File: config.mk
export PLATFORM = asap7
export DESIGN_NAME = div_iter_unit
export DESIGN_NICKNAME = d
export VERILOG_FILES = /design/src/rtl/div_pkg.sv /design/src/rtl/cond_negate.sv /design/src/rtl/div_iter_unit.sv
export SDC_FILE = /design/constraint.sdc
export NUM_CORES = 1
export LEC_CHECK = 0
export BUFFER_PORTS_ARGS = -buffer_cell BUFx4_ASAP7_75t_R
export CAP_MARGIN = 40
export CORE_MARGIN = 1.5
export CORE_UTILIZATION = 24
export CORNER = BC
export DETAILED_ROUTE_END_ITERATION = 7
export MAX_ROUTING_LAYER = M5
export SLEW_MARGIN = 20
export SYNTH_ARGS = -nofsm -noshare
export SYNTH_HDL_FRONTEND = slang
export SYNTH_HIERARCHICAL = 1
export SYNTH_MINIMUM_KEEP_SIZE = 0
export SYNTH_SLANG_ARGS = --single-unit
File: constraint.sdc
# times in ps, capacitances in fF
create_clock -name clk_i -period 378 [get_ports clk_i]
set_clock_uncertainty 5 [all_clocks]
set_input_delay 18.9 -clock clk_i [delete_from_list [all_inputs] [get_ports clk_i]]
set_output_delay 18.9 -clock clk_i [all_outputs]
set_load 3 [all_outputs]
File: src/rtl/div_pkg.sv
// Shared types and helpers for the iterative RV32IM divider:
// funct3 encodings, FSM states and the iteration counter sizing.
package div_pkg;

  typedef enum logic [1:0] {
    FN_DIV  = 2'b00,
    FN_DIVU = 2'b01,
    FN_REM  = 2'b10,
    FN_REMU = 2'b11
  } funct_e;

  typedef enum logic [1:0] {
    ST_IDLE  = 2'b00,
    ST_CALC  = 2'b01,
    ST_FIXUP = 2'b10,
    ST_DONE  = 2'b11
  } state_e;

  // Width of the iteration counter; it only has to hold WIDTH-1.
  function automatic int cnt_width(input int width);
    return (width > 1) ? $clog2(width) : 1;
  endfunction

endpackage

File: src/rtl/cond_negate.sv
// WIDTH-generic conditional two's-complement negator: out = neg ? -in : in.
module cond_negate #(
  parameter int WIDTH = 32
) (
  input  logic [WIDTH-1:0] in_i,
  input  logic             neg_i,
  output logic [WIDTH-1:0] out_o
);

  // Purely combinational select between the operand and its negation
  always_comb begin
    if (neg_i) begin
      out_o = ~in_i + {{(WIDTH-1){1'b0}}, 1'b1};
    end else begin
      out_o = in_i;
    end
  end

endmodule

File: src/rtl/div_iter_unit.sv
// Multi-cycle restoring divider for DIV/DIVU/REM/REMU: magnitudes in,
// one quotient bit per cycle, sign restored in a single fixup cycle.
module div_iter_unit
  import div_pkg::*;
#(
  parameter int WIDTH = 32
) (
  input  logic             clk_i,
  input  logic             rst_ni,
  input  logic             start_i,
  input  logic [1:0]       funct_i,
  input  logic [WIDTH-1:0] dividend_i,
  input  logic [WIDTH-1:0] divisor_i,
  output logic             busy_o,
  output logic             done_o,
  output logic [WIDTH-1:0] result_o
);

  localparam int CW = cnt_width(WIDTH);
  localparam logic [CW-1:0] CNT_INIT = CW'(WIDTH - 1);
  localparam logic [WIDTH-1:0] ALL_ONES = {WIDTH{1'b1}};
  localparam logic [WIDTH-1:0] ALL_ZERO = {WIDTH{1'b0}};
  localparam logic [WIDTH-1:0] MOST_NEG = {1'b1, {(WIDTH-1){1'b0}}};

  state_e            state_q, state_d;
  logic [WIDTH:0]    rem_q, rem_d;
  logic [WIDTH-1:0]  quo_q, quo_d;
  logic [WIDTH-1:0]  dvsr_q, dvsr_d;
  logic [CW-1:0]     cnt_q, cnt_d;
  logic              neg_quo_q, neg_quo_d;
  logic              neg_rem_q, neg_rem_d;
  logic              sel_rem_q, sel_rem_d;
  logic              busy_q, busy_d;
  logic              done_q, done_d;
  logic [WIDTH-1:0]  result_q, result_d;

  logic              is_signed_s;
  logic              dvd_neg_s, dvs_neg_s;
  logic [WIDTH-1:0]  dvd_mag_s, dvs_mag_s;
  logic [WIDTH-1:0]  quo_fix_s, rem_fix_s;
  logic              div_zero_s, overflow_s;
  logic [WIDTH+1:0]  shifted_s, trial_s;

  assign is_signed_s = ~funct_i[0];
  assign dvd_neg_s   = is_signed_s & dividend_i[WIDTH-1];
  assign dvs_neg_s   = is_signed_s & divisor_i[WIDTH-1];
  assign div_zero_s  = (divisor_i == ALL_ZERO);
  assign overflow_s  = is_signed_s & (dividend_i == MOST_NEG) & (divisor_i == ALL_ONES);

  cond_negate #(.WIDTH(WIDTH)) u_dvd_mag (
    .in_i (dividend_i),
    .neg_i(dvd_neg_s),
    .out_o(dvd_mag_s)
  );

  cond_negate #(.WIDTH(WIDTH)) u_dvs_mag (
    .in_i (divisor_i),
    .neg_i(dvs_neg_s),
    .out_o(dvs_mag_s)
  );

  cond_negate #(.WIDTH(WIDTH)) u_quo_fix (
    .in_i (quo_q),
    .neg_i(neg_quo_q),
    .out_o(quo_fix_s)
  );

  cond_negate #(.WIDTH(WIDTH)) u_rem_fix (
    .in_i (rem_q[WIDTH-1:0]),
    .neg_i(neg_rem_q),
    .out_o(rem_fix_s)
  );

  // The extra guard bit makes the trial's sign bit an exact borrow flag.
  assign shifted_s = {rem_q, quo_q[WIDTH-1]};
  assign trial_s   = shifted_s - {2'b00, dvsr_q};

  // Next-state, datapath and output logic for the divider FSM
  always_comb begin
    state_d   = state_q;
    rem_d     = rem_q;
    quo_d     = quo_q;
    dvsr_d    = dvsr_q;
    cnt_d     = cnt_q;
    neg_quo_d = neg_quo_q;
    neg_rem_d = neg_rem_q;
    sel_rem_d = sel_rem_q;
    result_d  = result_q;
    busy_d    = 1'b0;
    done_d    = 1'b0;

    case (state_q)
      ST_IDLE: begin
        if (start_i) begin
          neg_quo_d = dvd_neg_s ^ dvs_neg_s;
          neg_rem_d = dvd_neg_s;
          sel_rem_d = funct_i[1];
          dvsr_d    = dvs_mag_s;
          quo_d     = dvd_mag_s;
          rem_d     = {(WIDTH+1){1'b0}};
          cnt_d     = CNT_INIT;
          if (div_zero_s) begin
            result_d = funct_i[1] ? dividend_i : ALL_ONES;
            state_d  = ST_DONE;
            done_d   = 1'b1;
          end else if (overflow_s) begin
            result_d = funct_i[1] ? ALL_ZERO : dividend_i;
            state_d  = ST_DONE;
            done_d   = 1'b1;
          end else begin
            state_d  = ST_CALC;
            busy_d   = 1'b1;
          end
        end else begin
          state_d = ST_IDLE;
        end
      end
      ST_CALC: begin
        busy_d = 1'b1;
        if (!trial_s[WIDTH+1]) begin
          rem_d = trial_s[WIDTH:0];
          quo_d = {quo_q[WIDTH-2:0], 1'b1};
        end else begin
          rem_d = shifted_s[WIDTH:0];
          quo_d = {quo_q[WIDTH-2:0], 1'b0};
        end
        if (cnt_q == {CW{1'b0}}) begin
          state_d = ST_FIXUP;
        end else begin
          cnt_d = cnt_q - CW'(1);
        end
      end
      ST_FIXUP: begin
        result_d = sel_rem_q ? rem_fix_s : quo_fix_s;
        state_d  = ST_DONE;
        done_d   = 1'b1;
      end
      ST_DONE: begin
        state_d = ST_IDLE;
      end
      default: begin
        state_d = ST_IDLE;
      end
    endcase
  end

  // State and datapath registers; reset discards any in-flight operation
  always_ff @(posedge clk_i or negedge rst_ni) begin
    if (!rst_ni) begin
      state_q   <= ST_IDLE;
      rem_q     <= {(WIDTH+1){1'b0}};
      quo_q     <= {WIDTH{1'b0}};
      dvsr_q    <= {WIDTH{1'b0}};
      cnt_q     <= {CW{1'b0}};
      neg_quo_q <= 1'b0;
      neg_rem_q <= 1'b0;
      sel_rem_q <= 1'b0;
      busy_q    <= 1'b0;
      done_q    <= 1'b0;
      result_q  <= {WIDTH{1'b0}};
    end else begin
      state_q   <= state_d;
      rem_q     <= rem_d;
      quo_q     <= quo_d;
      dvsr_q    <= dvsr_d;
      cnt_q     <= cnt_d;
      neg_quo_q <= neg_quo_d;
      neg_rem_q <= neg_rem_d;
      sel_rem_q <= sel_rem_d;
      busy_q    <= busy_d;
      done_q    <= done_d;
      result_q  <= result_d;
    end
  end

  assign busy_o   = busy_q;
  assign done_o   = done_q;
  assign result_o = result_q;

endmodule

File: asap7_excerpts/config.mk
# From asap7/config.mk (excerpt)
# A value set with ?= is a default, which the design's own settings replace.
export DONT_USE_CELLS          = *x1p*_ASAP7* *xp*_ASAP7*
export DONT_USE_CELLS          += SDF* ICG*
export MIN_ROUTING_LAYER       ?= M2
export MIN_CLK_ROUTING_LAYER   ?= M4
export MAX_ROUTING_LAYER       ?= M7
File: asap7_excerpts/tech.lef
# From asap7/lef/asap7_tech_1x_201209.lef (excerpt)
LAYER M1
  TYPE ROUTING ;
  DIRECTION VERTICAL ;
  PITCH 0.036 ;
  WIDTH 0.018 ;
END M1
LAYER M2
  TYPE ROUTING ;
  DIRECTION HORIZONTAL ;
  WIDTH 0.018 ;
  PITCH 0.045 0.036 ;
END M2
LAYER M3
  TYPE ROUTING ;
  DIRECTION VERTICAL ;
  PITCH 0.036 ;
  WIDTH 0.018 ;
END M3
LAYER M4
  TYPE ROUTING ;
  DIRECTION HORIZONTAL ;
  PITCH 0.048 ;
  WIDTH 0.024 ;
END M4
LAYER M5
  TYPE ROUTING ;
  DIRECTION VERTICAL ;
  PITCH 0.048 ;
  WIDTH 0.024 ;
END M5
LAYER M6
  TYPE ROUTING ;
  DIRECTION HORIZONTAL ;
  PITCH 0.064 ;
  WIDTH 0.032 ;
END M6
LAYER M7
  TYPE ROUTING ;
  DIRECTION VERTICAL ;
  PITCH 0.064 ;
  WIDTH 0.032 ;
  TYPE ROUTING ;
  DIRECTION VERTICAL ;
END M7
# From asap7/lef/asap7sc7p5t_28_R_1x_220121a.lef (excerpt)
SITE asap7sc7p5t
  CLASS CORE ;
  SIZE 0.054 BY 0.270 ;
END asap7sc7p5t
File: asap7_excerpts/setRC.tcl
# From asap7/setRC.tcl (excerpt)
# Resistance in kohm and capacitance in fF, per um of wire. Final timing uses extracted values instead.
set_layer_rc -layer M2 -resistance 4.62311E-02 -capacitance 1.84542E-01
set_layer_rc -layer M3 -resistance 3.63251E-02 -capacitance 1.53955E-01
set_layer_rc -layer M4 -resistance 2.03083E-02 -capacitance 1.89434E-01
set_layer_rc -layer M5 -resistance 1.93005E-02 -capacitance 1.71593E-01
set_layer_rc -layer M6 -resistance 1.18619E-02 -capacitance 1.76146E-01
set_layer_rc -layer M7 -resistance 1.25311E-02 -capacitance 1.47030E-01
set_wire_rc -signal -resistance 3.23151E-02 -capacitance 1.73323E-01
set_wire_rc -clock -resistance 5.13971E-02 -capacitance 1.44549E-01
File: asap7_excerpts/cells.lib
/* Parts of the Liberty data used for synthesis and timing (excerpt, values as in the source).
   Cells: for some kinds of gate, the type with the most total area after synthesis of the first
   run. Some cells of the worst setup path after layout of the first run are included. Delay tables
   are given for some arcs of that path, cut to the rows and columns near its slews and loads. Where
   several tables fit an arc's edges, the slowest sets its delay; tables that set no delay on this
   path are left out. Units and nominal conditions, the same in each file, are given once. Other
   cells, attributes and tables are omitted. */
/* asap7/lib/NLDM/asap7sc7p5t_AO_RVT_FF_nldm_211120.lib.gz */
library (asap7sc7p5t_AO_RVT_FF_nldm_211120) {
  delay_model : table_lookup;
  capacitive_load_unit (1,ff);
  leakage_power_unit : "1pW";
  time_unit : "1ps";
  voltage_unit : "1V";
  nom_temperature : 0;
  nom_voltage : 0.77;
  operating_conditions (PVT_0P77V_0C) {
    process : 1;
    temperature : 0;
    voltage : 0.77;
  }
  lu_table_template (delay_template_7x7_x1) {
    variable_1 : input_net_transition;
    variable_2 : total_output_net_capacitance;
  }
  cell (AO21x1_ASAP7_75t_R) {
    area : 0.08748;
    leakage_power () {
      value : 82.0151;
    }
    pin (Y) {
      direction : output;
      function : "(A1 * A2) + (B)";
      max_capacitance : 46.08;
    }
    pin (A1) {
      direction : input;
      capacitance : 0.620008;
      rise_capacitance : 0.620008;
      fall_capacitance : 0.611597;
    }
    pin (A2) {
      direction : input;
      capacitance : 0.634173;
      rise_capacitance : 0.634173;
      fall_capacitance : 0.634001;
    }
    pin (B) {
      direction : input;
      capacitance : 0.634463;
      rise_capacitance : 0.626818;
      fall_capacitance : 0.634463;
    }
  }
  cell (AO32x1_ASAP7_75t_R) {
    area : 0.11664;
    pin (Y) {
      direction : output;
      function : "(A1 * A2 * A3) + (B1 * B2)";
      max_capacitance : 46.08;
      timing () {
        related_pin : "A2";
        timing_sense : positive_unate;
        timing_type : combinational;
        when : "(A1 * A3 * B1 * !B2)";
        cell_fall (delay_template_7x7_x1) {
          index_1 ("10, 20");
          index_2 ("0.72, 1.44");
          values ( \
            "21.3967, 23.839", \
            "23.6934, 26.1286" \
          );
        }
      }
    }
    pin (A1) {
      direction : input;
      capacitance : 0.555933;
      rise_capacitance : 0.551033;
      fall_capacitance : 0.555933;
    }
    pin (A2) {
      direction : input;
      capacitance : 0.469737;
      rise_capacitance : 0.469737;
      fall_capacitance : 0.466388;
    }
    pin (A3) {
      direction : input;
      capacitance : 0.517448;
      rise_capacitance : 0.517448;
      fall_capacitance : 0.513832;
    }
    pin (B1) {
      direction : input;
      capacitance : 0.485909;
      rise_capacitance : 0.485159;
      fall_capacitance : 0.485909;
    }
    pin (B2) {
      direction : input;
      capacitance : 0.443089;
      rise_capacitance : 0.443089;
      fall_capacitance : 0.437955;
    }
  }
}
/* asap7/lib/NLDM/asap7sc7p5t_INVBUF_RVT_FF_nldm_220122.lib.gz */
library (asap7sc7p5t_INVBUF_RVT_FF_nldm_211120) {
  lu_table_template (delay_template_7x7_x1) {
    variable_1 : input_net_transition;
    variable_2 : total_output_net_capacitance;
  }
  cell (BUFx3_ASAP7_75t_R) {
    area : 0.08748;
    pin (Y) {
      direction : output;
      function : "A";
      max_capacitance : 92.16;
      timing () {
        related_pin : "A";
        timing_sense : positive_unate;
        timing_type : combinational;
        cell_fall (delay_template_7x7_x1) {
          index_1 ("10, 20, 40");
          index_2 ("5.76, 11.52");
          values ( \
            "18.1104, 22.91", \
            "21.196, 26.0084", \
            "26.0286, 30.9357" \
          );
        }
      }
    }
    pin (A) {
      direction : input;
      capacitance : 0.693513;
      rise_capacitance : 0.693366;
      fall_capacitance : 0.693513;
    }
  }
}
/* asap7/lib/NLDM/asap7sc7p5t_OA_RVT_FF_nldm_211120.lib.gz */
library (asap7sc7p5t_OA_RVT_FF_nldm_211120) {
  cell (OA21x2_ASAP7_75t_R) {
    area : 0.10206;
    leakage_power () {
      value : 118.393;
    }
    pin (Y) {
      direction : output;
      function : "(A1 * B) + (A2 * B)";
      max_capacitance : 92.16;
    }
    pin (A1) {
      direction : input;
      capacitance : 0.618357;
      rise_capacitance : 0.61012;
      fall_capacitance : 0.618357;
    }
    pin (A2) {
      direction : input;
      capacitance : 0.64849;
      rise_capacitance : 0.64849;
      fall_capacitance : 0.648421;
    }
    pin (B) {
      direction : input;
      capacitance : 0.636321;
      rise_capacitance : 0.636321;
      fall_capacitance : 0.629252;
    }
  }
}
/* asap7/lib/NLDM/asap7sc7p5t_SIMPLE_RVT_FF_nldm_211120.lib.gz */
library (asap7sc7p5t_SIMPLE_RVT_FF_nldm_250407) {
  lu_table_template (delay_template_7x7) {
    variable_1 : input_net_transition;
    variable_2 : total_output_net_capacitance;
  }
  cell (AND2x2_ASAP7_75t_R) {
    area : 0.08748;
    cell_leakage_power : 91.3895;
    leakage_power () {
      value : 91.3895;
    }
    pin (Y) {
      direction : output;
      function : "(A * B)";
      max_capacitance : 92.16;
    }
    pin (A) {
      direction : input;
      capacitance : 0.565527;
      rise_capacitance : 0.565527;
      fall_capacitance : 0.554236;
    }
    pin (B) {
      direction : input;
      capacitance : 0.577011;
      rise_capacitance : 0.576139;
      fall_capacitance : 0.577011;
    }
  }
  cell (AND2x4_ASAP7_75t_R) {
    area : 0.1458;
    pin (Y) {
      direction : output;
      function : "(A * B)";
      max_capacitance : 184.32;
      timing () {
        related_pin : "B";
        timing_sense : positive_unate;
        timing_type : combinational;
        cell_fall (delay_template_7x7) {
          index_1 ("10, 20, 40");
          index_2 ("11.52, 23.04");
          values ( \
            "21.0805, 28.056", \
            "24.2237, 31.2055", \
            "29.1194, 36.151" \
          );
        }
      }
    }
    pin (A) {
      direction : input;
      capacitance : 1.12829;
      rise_capacitance : 1.12829;
      fall_capacitance : 1.10568;
    }
    pin (B) {
      direction : input;
      capacitance : 1.0873;
      rise_capacitance : 1.08537;
      fall_capacitance : 1.0873;
    }
  }
  cell (FAx1_ASAP7_75t_R) {
    area : 0.20412;
    pin (CON) {
      direction : output;
      function : "(!A * !B) + (!A * !CI) + (!B * !CI)";
      max_capacitance : 46.08;
      timing () {
        related_pin : "CI";
        timing_sense : negative_unate;
        timing_type : combinational;
        when : "(A * !B)";
        cell_fall (delay_template_7x7) {
          index_1 ("10, 20, 40");
          index_2 ("0.72, 1.44, 2.88, 5.76");
          values ( \
            "12.4386, 15.5025, 21.48, 33.2613", \
            "15.3452, 18.5059, 24.4997, 36.3204", \
            "19.2568, 23.4233, 30.4684, 42.4802" \
          );
        }
      }
    }
    pin (SN) {
      direction : output;
      function : "(A * B * !CI) + (A * !B * CI) + (!A * B * CI) + (!A * !B * !CI)";
      max_capacitance : 46.08;
    }
    pin (A) {
      direction : input;
      capacitance : 2.04328;
      rise_capacitance : 2.04328;
      fall_capacitance : 2.0414;
    }
    pin (B) {
      direction : input;
      capacitance : 2.24198;
      rise_capacitance : 2.23871;
      fall_capacitance : 2.24198;
    }
    pin (CI) {
      direction : input;
      capacitance : 1.65129;
      rise_capacitance : 1.64904;
      fall_capacitance : 1.65129;
    }
  }
  cell (OR4x1_ASAP7_75t_R) {
    area : 0.10206;
    pin (Y) {
      direction : output;
      function : "(A) + (B) + (C) + (D)";
      max_capacitance : 46.08;
      timing () {
        related_pin : "B";
        timing_sense : positive_unate;
        timing_type : combinational;
        cell_fall (delay_template_7x7) {
          index_1 ("20, 40");
          index_2 ("0.72, 1.44");
          values ( \
            "26.8262, 29.6945", \
            "30.6761, 33.656" \
          );
        }
      }
    }
    pin (A) {
      direction : input;
      capacitance : 0.65693;
      rise_capacitance : 0.65693;
      fall_capacitance : 0.65538;
    }
    pin (B) {
      direction : input;
      capacitance : 0.613645;
      rise_capacitance : 0.602144;
      fall_capacitance : 0.613645;
    }
    pin (C) {
      direction : input;
      capacitance : 0.612334;
      rise_capacitance : 0.599666;
      fall_capacitance : 0.612334;
    }
    pin (D) {
      direction : input;
      capacitance : 0.630443;
      rise_capacitance : 0.61667;
      fall_capacitance : 0.630443;
    }
  }
  cell (XNOR2x2_ASAP7_75t_R) {
    area : 0.16038;
    cell_leakage_power : 154.365;
    leakage_power () {
      value : 154.365;
    }
    pin (Y) {
      direction : output;
      function : "(A * B) + (!A * !B)";
      max_capacitance : 92.16;
    }
    pin (A) {
      direction : input;
      capacitance : 1.08224;
      rise_capacitance : 1.07583;
      fall_capacitance : 1.08224;
    }
    pin (B) {
      direction : input;
      capacitance : 1.01434;
      rise_capacitance : 1.01434;
      fall_capacitance : 0.918217;
    }
  }
}
/* asap7/lib/NLDM/asap7sc7p5t_SEQ_RVT_FF_nldm_220123.lib */
library (asap7sc7p5t_SEQ_RVT_FF_nldm_220123) {
  cell (DFFASRHQNx1_ASAP7_75t_R) {
    area : 0.37908;
    leakage_power () {
      value : 190.671;
    }
    pin (QN) {
      direction : output;
      function : "IQN";
      max_capacitance : 46.08;
    }
    pin (CLK) {
      direction : input;
      capacitance : 0.503152;
      rise_capacitance : 0.503152;
      fall_capacitance : 0.502958;
    }
    pin (D) {
      direction : input;
      capacitance : 0.623429;
      rise_capacitance : 0.623429;
      fall_capacitance : 0.620511;
    }
    pin (RESETN) {
      direction : input;
      capacitance : 0.802909;
      rise_capacitance : 0.802909;
      fall_capacitance : 0.800303;
    }
    pin (SETN) {
      direction : input;
      capacitance : 1.16446;
      rise_capacitance : 1.16211;
      fall_capacitance : 1.16446;
    }
    ff (IQN,IQNN) {
      clear : "!SETN";
      clocked_on : "CLK";
      next_state : "!D";
      preset : "!RESETN";
    }
  }
}
[The excerpt's cells in the synthesized netlist of the first run]
Cells by type
  DFFASRHQNx1: number 141, area 53.450 µm²
  XNOR2x2: number 89, area 14.274 µm²
  OA21x2: number 122, area 12.451 µm²
  AO21x1: number 103, area 9.010 µm²
  AND2x2: number 97, area 8.486 µm²
  OR4x1: number 75, area 7.654 µm²
  AO32x1: number 33, area 3.849 µm²
  AND2x4: number 2, area 0.292 µm²
  FAx1: number 1, area 0.204 µm²
  BUFx3: number 2, area 0.175 µm²
  types not in the excerpt (39): number 896, area 94.755 µm²
  all cells: number 1561, area 204.601 µm²

[Slew, load and delay along the final worst setup path of the first run]
With extracted wires. A load is pins plus wire; the timer also models wire resistance, so a delay can differ from the table's value at that load.
Start of the path
  path type: register to register
  launch clock arrival: 62.1 ps
Arc by arc
  DFFASRHQNx1: timing arc CLK -> QN, edges rise -> fall, input wire delay 0.0 ps, input slew 10.1 ps, output load 5.06 fF, arc delay 55.4 ps, arrival at the output 117.5 ps
  NOR2x1: timing arc B -> Y, edges fall -> rise, input wire delay 0.3 ps, input slew 39.3 ps, output load 1.73 fF, arc delay 16.1 ps, arrival at the output 133.8 ps
  FAx1: timing arc CI -> CON, edges rise -> fall, input wire delay 0.2 ps, input slew 21.1 ps, output load 2.11 fF, arc delay 21.6 ps, arrival at the output 155.6 ps
  MAJx2: timing arc C -> Y, edges fall -> fall, input wire delay 0.1 ps, input slew 31.1 ps, output load 1.56 fF, arc delay 25.6 ps, arrival at the output 181.3 ps
  OA211x2: timing arc A2 -> Y, edges fall -> fall, input wire delay 0.1 ps, input slew 10.3 ps, output load 2.21 fF, arc delay 25.0 ps, arrival at the output 206.5 ps
  OA211x2: timing arc A1 -> Y, edges fall -> fall, input wire delay 0.2 ps, input slew 13.3 ps, output load 2.27 fF, arc delay 25.5 ps, arrival at the output 232.2 ps
  OA31x2: timing arc A2 -> Y, edges fall -> fall, input wire delay 0.4 ps, input slew 13.5 ps, output load 2.57 fF, arc delay 20.7 ps, arrival at the output 253.3 ps
  OR3x1: timing arc C -> Y, edges fall -> fall, input wire delay 0.2 ps, input slew 12.8 ps, output load 5.24 fF, arc delay 33.6 ps, arrival at the output 287.1 ps
  BUFx3: timing arc A -> Y, edges fall -> fall, input wire delay 0.7 ps, input slew 32.2 ps, output load 7.40 fF, arc delay 25.2 ps, arrival at the output 313.0 ps
  AND2x4: timing arc B -> Y, edges fall -> fall, input wire delay 0.4 ps, input slew 16.9 ps, output load 16.19 fF, arc delay 22.5 ps, arrival at the output 335.9 ps
  OR4x1: timing arc B -> Y, edges fall -> fall, input wire delay 7.7 ps, input slew 35.9 ps, output load 0.71 fF, arc delay 29.8 ps, arrival at the output 373.4 ps
  AO32x1: timing arc A2 -> Y, edges fall -> fall, input wire delay 0.1 ps, input slew 10.2 ps, output load 0.83 fF, arc delay 21.8 ps, arrival at the output 395.2 ps
End of the path
  arrival time: 395.3 ps
  required time: 427.8 ps
  slack: 32.5 ps

==> results.toml, run 1 <==
[floorplan]
core-area_um2 = 842
initial_core_util_pct = 24.3
ios = 103
die_h_um = 32.2
fp.dieW_um = 32.2
rows = 107
dieArea_um2 = 1040

[worst_setup_path]
crit_path_cell_trace = "NOR2x1 -> FAx1 -> MAJx2 -> OA211x2 -> OA211x2 -> OA31x2 -> OR3x1 -> BUFx3 -> AND2x4 -> OR4x1 -> AO32x1"
worstPathArrival_ps = 395
slowest_stage = "DFFASRHQNx1"
crit_start = "dvsr_q[0]$_DFFE_PN0P_"
crit_path_start_kind = "flip-flop"
path_class = "flip-flop to flip-flop"
required_ps = 428
cp_max_fo = 17
crit_top_cell = "OA211x2"
end_kind = "flip-flop"
worstReg2RegStart = "dvsr_q[0]$_DFFE_PN0P_"
crit_path_max_incr_delay_ps = 55

[worst_hold_path]
min_path_type = "input pin to flip-flop"
hp-start = "divisor_i[21]"

[pwr]
seq_power_share_pct = 18.8
leakagePower_uw = 0.146
pwr-share-comb_pct = 70.2
switching_power_uw = 2810
clockPowerShare_pct = 11.0
intPower_uw = 3900
powerDensity_nw_per_um2 = 28000
p_sw_share_pct = 41.9
vdd_drop_max_v = 0.00668

[route]
dr.pass1.iters = 4
vias_per_cell = 7.86
ant_nets = 0
wirelength_mm = 5.95
wl_per_cell_um = 2.77
drc = 0
drt_iter0_markers = 534
vias = 16900

[cts]
clkTransAtPathRegs_ps = 11
cts_max_level = 4
insertion_delay_ps = 66
cts_buffers = 17
cts_tree = "done"
postCtsSetupBuffers = 0
cts.sinks = 141
cts_buffer_depth = 2
root_buffer = "BUFx8"

[synthesis]
ys.flop_type = "DFFASRHQNx1"
ys_seq_area_share_pct = 26.1
yosysUniqueCellTypes = 49
synth-seq-cells = 141
yosysWarnings = 36
syn_area_um2 = 205
synth.avg_cell_area_um2 = 0.131
synthArstFlopShare_pct = 100
postSynthCellCount = 1561

[placed_design]
numPortBuffers = 102
gp_congestion = 0.656
hpwl_mm = 4.56
place_inst = 2023

[sta]
layout_min_cycle_time_ps = 346
slew_violations = 0
setup_viol = 0
hold_viol_final = 0
fmax_ghz = 2.89
maxSlewHeadroom_pct = 44.7
rsz0062_at_grt = "false"
finalSetupTns_ps = 0
min_period_over_period_pct = 91.4
tightest_slew_ps = 177

[grt]
overflow = 0
grt_pass1_vias = 14700
grt_pass1_wl_mm = 8.72
grt_max_degree = 46
gr-usage-all-layers_pct = 8.76

[cells_and_area]
antennaDiodeCount = 0
layout_common_cells = "DFFASRHQNx1, TIEHIx1, OA21x2"
fill_cells = 3802
areaGrowthSynthToFinish_pct = 17.1
nets = 1935
instances_no_fill = 2146
drive_gt1_share_pct = 46.8

[run]
max-cap-violations = 0

[run_status]
outcome = "finished clean"
-- cell usage after synthesis, types with 8 or more instances --
library cell | n | area, um^2
BUFx2 | 74 | 5.39
XOR2x2 | 72 | 11.5
AO32x1 | 33 | 3.85
AO21x1 | 103 | 9.01
NAND2x1 | 88 | 7.70
OR3x1 | 43 | 3.76
OA211x2 | 56 | 6.53
AO22x1 | 13 | 1.71
AOI21x1 | 37 | 4.32
INVx1 | 110 | 4.81
AND2x2 | 97 | 8.49
DFFASRHQNx1 | 141 | 53.5
INVx2 | 19 | 1.11
NOR2x1 | 32 | 2.80
OA31x2 | 23 | 5.03
AO221x1 | 47 | 6.85
AND3x1 | 27 | 2.36
MAJx2 | 9 | 1.18
OA21x2 | 122 | 12.5
OR4x1 | 75 | 7.65
OR5x1 | 33 | 3.85
OR3x2 | 8 | 0.816
OR4x2 | 12 | 1.40
XOR2x1 | 20 | 3.50
XNOR2x2 | 89 | 14.3
AND4x1 | 20 | 2.04
OR3x4 | 12 | 1.57
XNOR2x1 | 14 | 2.45
OR2x2 | 80 | 7.00
OAI21x1 | 10 | 1.17
-- logic make-up (layout without fill, tap and decap cells) --
| logic type | count (synthesis) | in the layout | synth area share [%] |
|---|---|---|---|
| fa+ha+maj | 10 | 10 | 0.677 |
| simple gates | 539 | 539 | 25.0 |
| buf+inv | 212 | 389 | 6.23 |
| flops | 141 | 141 | 26.1 |
| other cells | 1 | 141 | 0.0214 |
| compound gates | 463 | 463 | 26.4 |
| xor+xnor | 195 | 195 | 15.5 |
-- worst max-delay path, delay by kind of cell (launching register included) --
kind / cells / cell delay (ps)
flip-flops: 1 / 55
buffers and inverters: 1 / 25
adder cells (fa/ha/maj): 2 / 47
AO/OA/AOI/OAI: 4 / 93
AND/OR/NAND/NOR: 4 / 102
-- power by group through the flow --
stage / Sequential [uW] / Combinational [uW] / Clock, uW
floorplan: 1210 / 4070 / 0
global placement: 1270 / 4620 / 0
detailed placement: 1270 / 4650 / 0
finish: 1260 / 4710 / 740
global route: 1280 / 4870 / 771
CTS: 1260 / 4680 / 750
-- state kept, by name, indices dropped and copies added (netlist names), 2 cells and up --
| register | flops |
|---|---|
| result_o | 32 |
| cnt_q | 5 |
| state_q | 2 |
| quo_q | 32 |
| dvsr_q | 32 |
| rem_q | 33 |
-- metrics by stage --
stage	utilization (%)	power, uW	worst slack (ps)	instance area, um^2	hold WS, ps
after floorplan	-	5290	60.0	211	-3.00
after CTS	28.4	6700	41.5	239	0.0875
final	28.4	6720	32.5	240	2.57
after detailed placement	26.8	5920	44.7	225	31.8
after global placement	26.7	5890	47.6	225	32.5
after global routing	28.4	6930	28.1	240	0.275
-- worst paths after layout --
| check | endpoint | slack (ps) | cells after the start |
|---|---|---|---|
| worst max-delay path | rem_q[26]$_DFFE_PN0P_ | 32 | 11 |
| worst min-delay path | dvsr_q[21]$_DFFE_PN0P_ | 3 | 5 |
| worst max register to register | rem_q[26]$_DFFE_PN0P_ | 32 | 11 |
| worst min register to register | quo_q[27]$_DFFE_PN0P_ | 35 | 1 |
| max in group asynchronous | sel_rem_q$_DFFE_PN0P_ | 281 | 5 |
| min in group asynchronous | quo_q[18]$_DFFE_PN0P_ | 13 | 5 |
-- layer usage --
layer	up-vias	wire length (um)	GRT usage, %
M7	-	0	-
M3	1110	3090	14.5
M5	0	192	1.72
M1	6055	-	-
M6	0	0	-
M2	9544	2170	14.6
M4	154	501	1.82
-- repair_timing --
| item | in CTS | in global routing |
|---|---|---|
| gates resized for setup | 0 | 0 |
| hold endpoints to repair | 109 | 1 |
| hold buffers | 89 | 1 |
-- cell type report --
cell class                      count  area (um^2)  share of cell area [%]
Clock buffer                       18         5.38                    2.25
Clock inverter                     14         1.94                   0.810
Inverter                          129         5.92                    2.47
Multi-Input combinational cell   1207          138                    57.8
Sequential cell                   141         53.5                    22.3
Tap cell                          268         7.81                    3.26
Tie cell                          141         6.17                    2.57
Timing Repair Buffer              228         20.4                    8.53
Note: power is estimated with default switching activity, not from simulation.
==> run 2, diff against run 1 <==
Settings changed: PLACE_DENSITY from default to 0.43.
==> run 2 against run 1 <==
Highest routed layer unchanged. Count of clock-buffer cells in the layout up 9. Sequential power about the same. Global-route usage up 0.88 points. First-iteration DRC count down 3.2%. Die area unchanged. Wire length up 9.0%. Sequential cell count unchanged. Power up 0.59%.
==> results.toml, run 2 (synthesized netlist as in run 1, its figures left out) <==
[run_status]
outcome = "finished clean"

[cells_and_area]
largest-register = "rem_q"
layout_common_cells = "DFFASRHQNx1, TIEHIx1, OA21x2"
drive_gt1_share_pct = 46.4
fill_cells = 3967
final_cell_area_um2 = 239
antennaDiodeCount = 0
areaGrowthSynthToFinish_pct = 16.6
nets = 1925
largest_reg_flops = 33
instances_no_fill = 2135

[worst_setup_path]
required_ps = 418
path_class = "flip-flop to flip-flop"
critPathBufInv = 1
end_kind = "flip-flop"
path_delay_family = "compound AO/OA/AOI/OAI gates"
worstPathArrival_ps = 386
crit_top_cell = "OA211x2"
crit_path_max_incr_delay_ps = 55
cp_max_fo = 14
crit_path_cell_trace = "NOR2x1 -> FAx1 -> MAJx2 -> OA211x2 -> OA211x2 -> OA31x2 -> OR3x1 -> BUFx3 -> AO21x1 -> XNOR2x2 -> AO32x1"
slowest_stage = "DFFASRHQNx1"
crit_path_start_kind = "flip-flop"

[sta]
setup_viol = 0
fmax_ghz = 2.89
slew_violations = 0
min_period_over_period_pct = 91.6
finalSetupTns_ps = 0
rsz0062_at_grt = "false"
tightest_slew_ps = 224
layout_min_cycle_time_ps = 346
fin_ws_ps = 31.8
fin_hold_ws_ps = 5.62
maxSlewHeadroom_pct = 30.0
hold_viol_final = 0

[grt]
gr-usage-all-layers_pct = 9.64
grt_pass1_wl_mm = 9.41
overflow = 0
grt_pass1_vias = 15000
grt_max_degree = 74

[pwr]
p_sw_share_pct = 41.1
seq_power_share_pct = 18.7
intPower_uw = 3980
vdd_drop_max_v = 0.00790
leakagePower_uw = 0.146
switching_power_uw = 2780
pwr-share-comb_pct = 69.9
clockPowerShare_pct = 11.4
powerDensity_nw_per_um2 = 28300

[route]
wirelength_mm = 6.48
ant_nets = 0
drt_iter0_markers = 517
vias_per_cell = 7.85
dr.pass1.iters = 5
wl_m3_mm = 3.20
vias = 16800
drc = 0
wl_per_cell_um = 3.04
wl_m4_um = 386
wl_m2_mm = 2.74

[cts]
insertion_delay_ps = 63
cts_buffer_depth = 2
root_buffer = "BUFx8"
cts.sinks = 141
cts_buffers = 17
cts_tree = "done"
clkTransAtPathRegs_ps = 10
cts_resized = 0
cts_max_level = 4

[placed_design]
place_inst = 2029
post_dp_cell_area_um2 = 226
numPortBuffers = 102
gp_congestion = 0.639
pre_cts_ws_ps = 40.8
hpwl_mm = 4.87

[floorplan]
fp.dieW_um = 32.2
dieArea_um2 = 1040
rows = 107
core-area_um2 = 842
ios = 103
initial_core_util_pct = 24.3
die_h_um = 32.2

[worst_hold_path]
min_path_type = "input pin to flip-flop"

[run]
max-cap-violations = 0
-- run 2: changes by cell type in the layout (fill, tap and decap cells not counted), sizes merged --
cell     change
BUF          -1
CKINVDC      -3
INV          -7
-- run 2: power by group through the flow --
stage                     Combinational, uW  Clock [uW]  Sequential (uW)
after global placement                 4680           0             1270
after global routing                   4910         807             1280
after CTS                              4720         787             1260
after floorplan                        4070           0             1210
final                                  4720         773             1260
after detailed placement               4690           0             1270
-- run 2: area by class of cell --
type                    count  area (um^2)  area share (%)
clock buffers              27         6.77            2.84
clock inverters             4        0.306           0.128
inverters                 129         5.92            2.48
multi-input cells        1207          138            58.0
flip-flops and latches    141         53.5            22.4
well taps                 268         7.81            3.28
tie cells                 141         6.17            2.58
repair buffers            218         19.8            8.28
-- run 2: metrics by stage --
stage	total power, uW	util (%)
2_1_floorplan	5290	-
3_3_place_gp	5950	26.8
3_5_place_dp	5960	26.8
4_1_cts	6770	28.3
5_1_grt	7000	28.3
6_report	6750	28.3
-- run 2: timing repair --
item                                   CTS  global route
setup buffers                            0             0
hold buffers                            75             0
endpoints found under the hold margin  116             0
-- run 2: worst register-to-register path, delay by kind of cell (launching register included) --
family	cells	stage delay, ps
adders and majority gates	2	49
AOI/OAI and AO/OA	5	116
and+or+nand+nor	2	53
xor gates and xnor gates	1	20
DFF	1	55
buffers and inverters	1	32
-- run 2: routing by layer --
| metal | global-route usage [%] | vias to the layer above | share of wire (%) |
|---|---|---|---|
| M1 | - | 6038 | - |
| M6 | - | 0 | 0 |
| M7 | - | - | 0 |
| M2 | 17.7 | 9771 | 42 |
| M4 | 1.62 | 101 | 6.0 |
| M3 | 15.0 | 851 | 49 |
| M5 | 1.64 | 0 | 2.4 |
-- run 2: worst paths after layout --
path                                        from                endpoint  slack (ps)  cells past startpoint
max in group asynchronous                 rst_ni   rem_q[24]$_DFFE_PN0P_         274                      4
min                                 divisor_i[2]   dvsr_q[2]$_DFFE_PN0P_           6                      4
min reg2reg                quo_q[27]$_DFFE_PN0P_   quo_q[27]$_DFFE_PN0P_          36                      1
min in group asynchronous                 rst_ni  dvsr_q[27]$_DFFE_PN0P_          12                      3
max                        dvsr_q[0]$_DFFE_PN0P_    rem_q[2]$_DFFE_PN0P_          32                     11
max reg2reg                dvsr_q[0]$_DFFE_PN0P_    rem_q[2]$_DFFE_PN0P_          32                     11
==> run 3, diff against run 2 <==
Settings changed: CTS_BUF_LIST from default to BUFx2_ASAP7_75t_R.
==> run 3 against run 2 <==
Register-to-register slack hardly changed. Maximum frequency hardly changed. Global-route usage is 0.14 points higher. Largest cell class unchanged. Largest power group unchanged. Highest routed layer unchanged.
==> results.toml, run 3 (synthesized netlist as in run 1, its figures left out) <==
[route]
dr.pass1.iters = 4
ant_nets = 0
drt_iter0_markers = 490
drc = 0
vias_per_cell = 7.73
wirelength_mm = 6.63
wl_per_cell_um = 2.97
vias = 17300

[cells_and_area]
drive_gt1_share_pct = 49.1
instances_no_fill = 2232
antennaDiodeCount = 0
areaGrowthSynthToFinish_pct = 17.9
largest-register = "rem_q"
fill_cells = 4028
largest_reg_flops = 33
final_cell_area_um2 = 241
nets = 2022
layout_common_cells = "BUFx2, DFFASRHQNx1, TIEHIx1"
post-route-util_pct = 28.6
layout_commonest_cell = "BUFx2"

[sta]
layout_min_cycle_time_ps = 346
setup_viol = 0
hold_viol_final = 0
tightest_slew_ps = 212
min_period_over_period_pct = 91.6
rsz0062_at_grt = "false"
fmax_ghz = 2.89
fin_ws_ps = 31.8
slew_violations = 0
maxSlewHeadroom_pct = 33.8
finalSetupTns_ps = 0

[floorplan]
rows = 107
ios = 103
die_h_um = 32.2
dieArea_um2 = 1040
core-area_um2 = 842
initial_core_util_pct = 24.3
fp.dieW_um = 32.2

[cts]
root_buffer = "BUFx2"
insertion_delay_ps = 70
postCtsSetupBuffers = 0
clkTransAtPathRegs_ps = 32
cts_buffers = 17
ctsHoldBuffers = 145
cts_resized = 0
cts_buffer_depth = 2
cts.sinks = 141
cts_max_level = 4
cts_tree = "done"

[grt]
grt_pass1_vias = 15400
grt-busiest-layer = "M2"
grt_max_degree = 55
gr-usage-m4_pct = 1.72
overflow = 0
grt_pass1_wl_mm = 9.57
use_m2_pct = 17.9
gr-usage-all-layers_pct = 9.79
m3_usage_pct = 15.3

[worst_setup_path]
r2r_cells = 10
crit_path_start_kind = "flip-flop"
crit_path_max_incr_delay_ps = 64
ff2ff_setup_slack_ps = 32
required_ps = 427
critPathBufInv = 1
reg2reg_to = "rem_q[3]$_DFFE_PN0P_"
worstPathArrival_ps = 395
slowest_stage = "DFFASRHQNx1"
worstReg2RegStart = "dvsr_q[25]$_DFFE_PN0P_"
path_delay_family = "simple AND/OR/NAND/NOR gates"
path_class = "flip-flop to flip-flop"
end_kind = "flip-flop"
cp_max_fo = 14
crit_path_cell_trace = "XNOR2x1 -> AND4x2 -> AND2x4 -> OA211x2 -> OR5x1 -> OR3x1 -> BUFx3 -> AO21x1 -> XNOR2x2 -> AO32x1"

[placed_design]
gp_congestion = 0.639
place_inst = 2029
hpwl_mm = 4.87
pre_cts_ws_ps = 40.8
post_dp_cell_area_um2 = 226
numPortBuffers = 102

[pwr]
vdd_drop_max_v = 0.00632
leakagePower_uw = 0.145
powerDensity_nw_per_um2 = 26200

[worst_hold_path]
min_path_type = "input pin to flip-flop"
min_to = "result_o[31]$_DFFE_PN0P_"
min_path_cells = 5
hp-start = "dividend_i[31]"

[run]
max-cap-violations = 0

[run_status]
outcome = "finished clean"
==> run 3: cell count changes in the layout (fill, tap and decap cells not counted), sizes merged <==
cell	change
BUF	+91
INV	+6
==> run 3: cell type report <==
class	count	area [um^2]	share of cell area, %
sequential	141	53.5	22.2
inverter	129	5.92	2.45
tie	141	6.17	2.56
tap	268	7.81	3.24
clock buffer	21	1.53	0.634
multi-input combinational	1207	138	57.4
clock inverter	10	0.656	0.272
timing repair buffer	315	27.3	11.3
==> run 3: worst max-delay path by stage <==
| stage | startpoint | end | slack (ps) | cells after the start |
|---|---|---|---|---|
| 6_report | dvsr_q[25]$_DFFE_PN0P_ | rem_q[3]$_DFFE_PN0P_ | 32 | 10 |
| 3_5_place_dp | dvsr_q[0]$_DFFE_PN0P_ | rem_q[5]$_DFFE_PN0P_ | 41 | 11 |
| 5_1_grt | dvsr_q[0]$_DFFE_PN0P_ | quo_q[0]$_DFFE_PN0P_ | 23 | 11 |
| 2_1_floorplan | quo_q[31]$_DFFE_PN0P_ | rem_q[19]$_DFFE_PN0P_ | 60 | 13 |
| 4_1_cts | dvsr_q[0]$_DFFE_PN0P_ | quo_q[0]$_DFFE_PN0P_ | 33 | 11 |
| 3_3_place_gp | dvsr_q[0]$_DFFE_PN0P_ | rem_q[3]$_DFFE_PN0P_ | 43 | 11 |
==> run 3: layer usage <==
layer	part of all wire [%]	routed length, um	vias to the layer above
M2	41	2750	10000
M5	2.3	153	0
M3	49	3280	875
M6	0	0	0
M4	6.7	446	108
M1	-	-	6229
M7	0	0	-
==> run 3: metrics by stage <==
step                hold slack [ps]  total power, uW
CTS                          0.0696             6320
global route                  0.171             6560
floorplan                     -3.00             5290
finish                         10.7             6320
global placement               35.1             5950
detailed placement             35.1             5960
==> run 3: power breakdown <==
| part | internal, uW | switching [uW] | total (uW) |
|---|---|---|---|
| combinational | 2520 | 2240 | 4770 |
| sequential | 969 | 283 | 1250 |
| clock | 85.3 | 220 | 306 |
| total | 3580 | 2740 | 6320 |
==> run 3: worst reg2reg max path, stage delays in order (launching register included) <==
cell,delay [ps]
DFFASRHQNx1,64
XNOR2x1,32
AND4x2,22
AND2x4,15
OA211x2,26
OR5x1,36
OR3x1,37
BUFx3,32
AO21x1,25
XNOR2x2,20
AO32x1,17
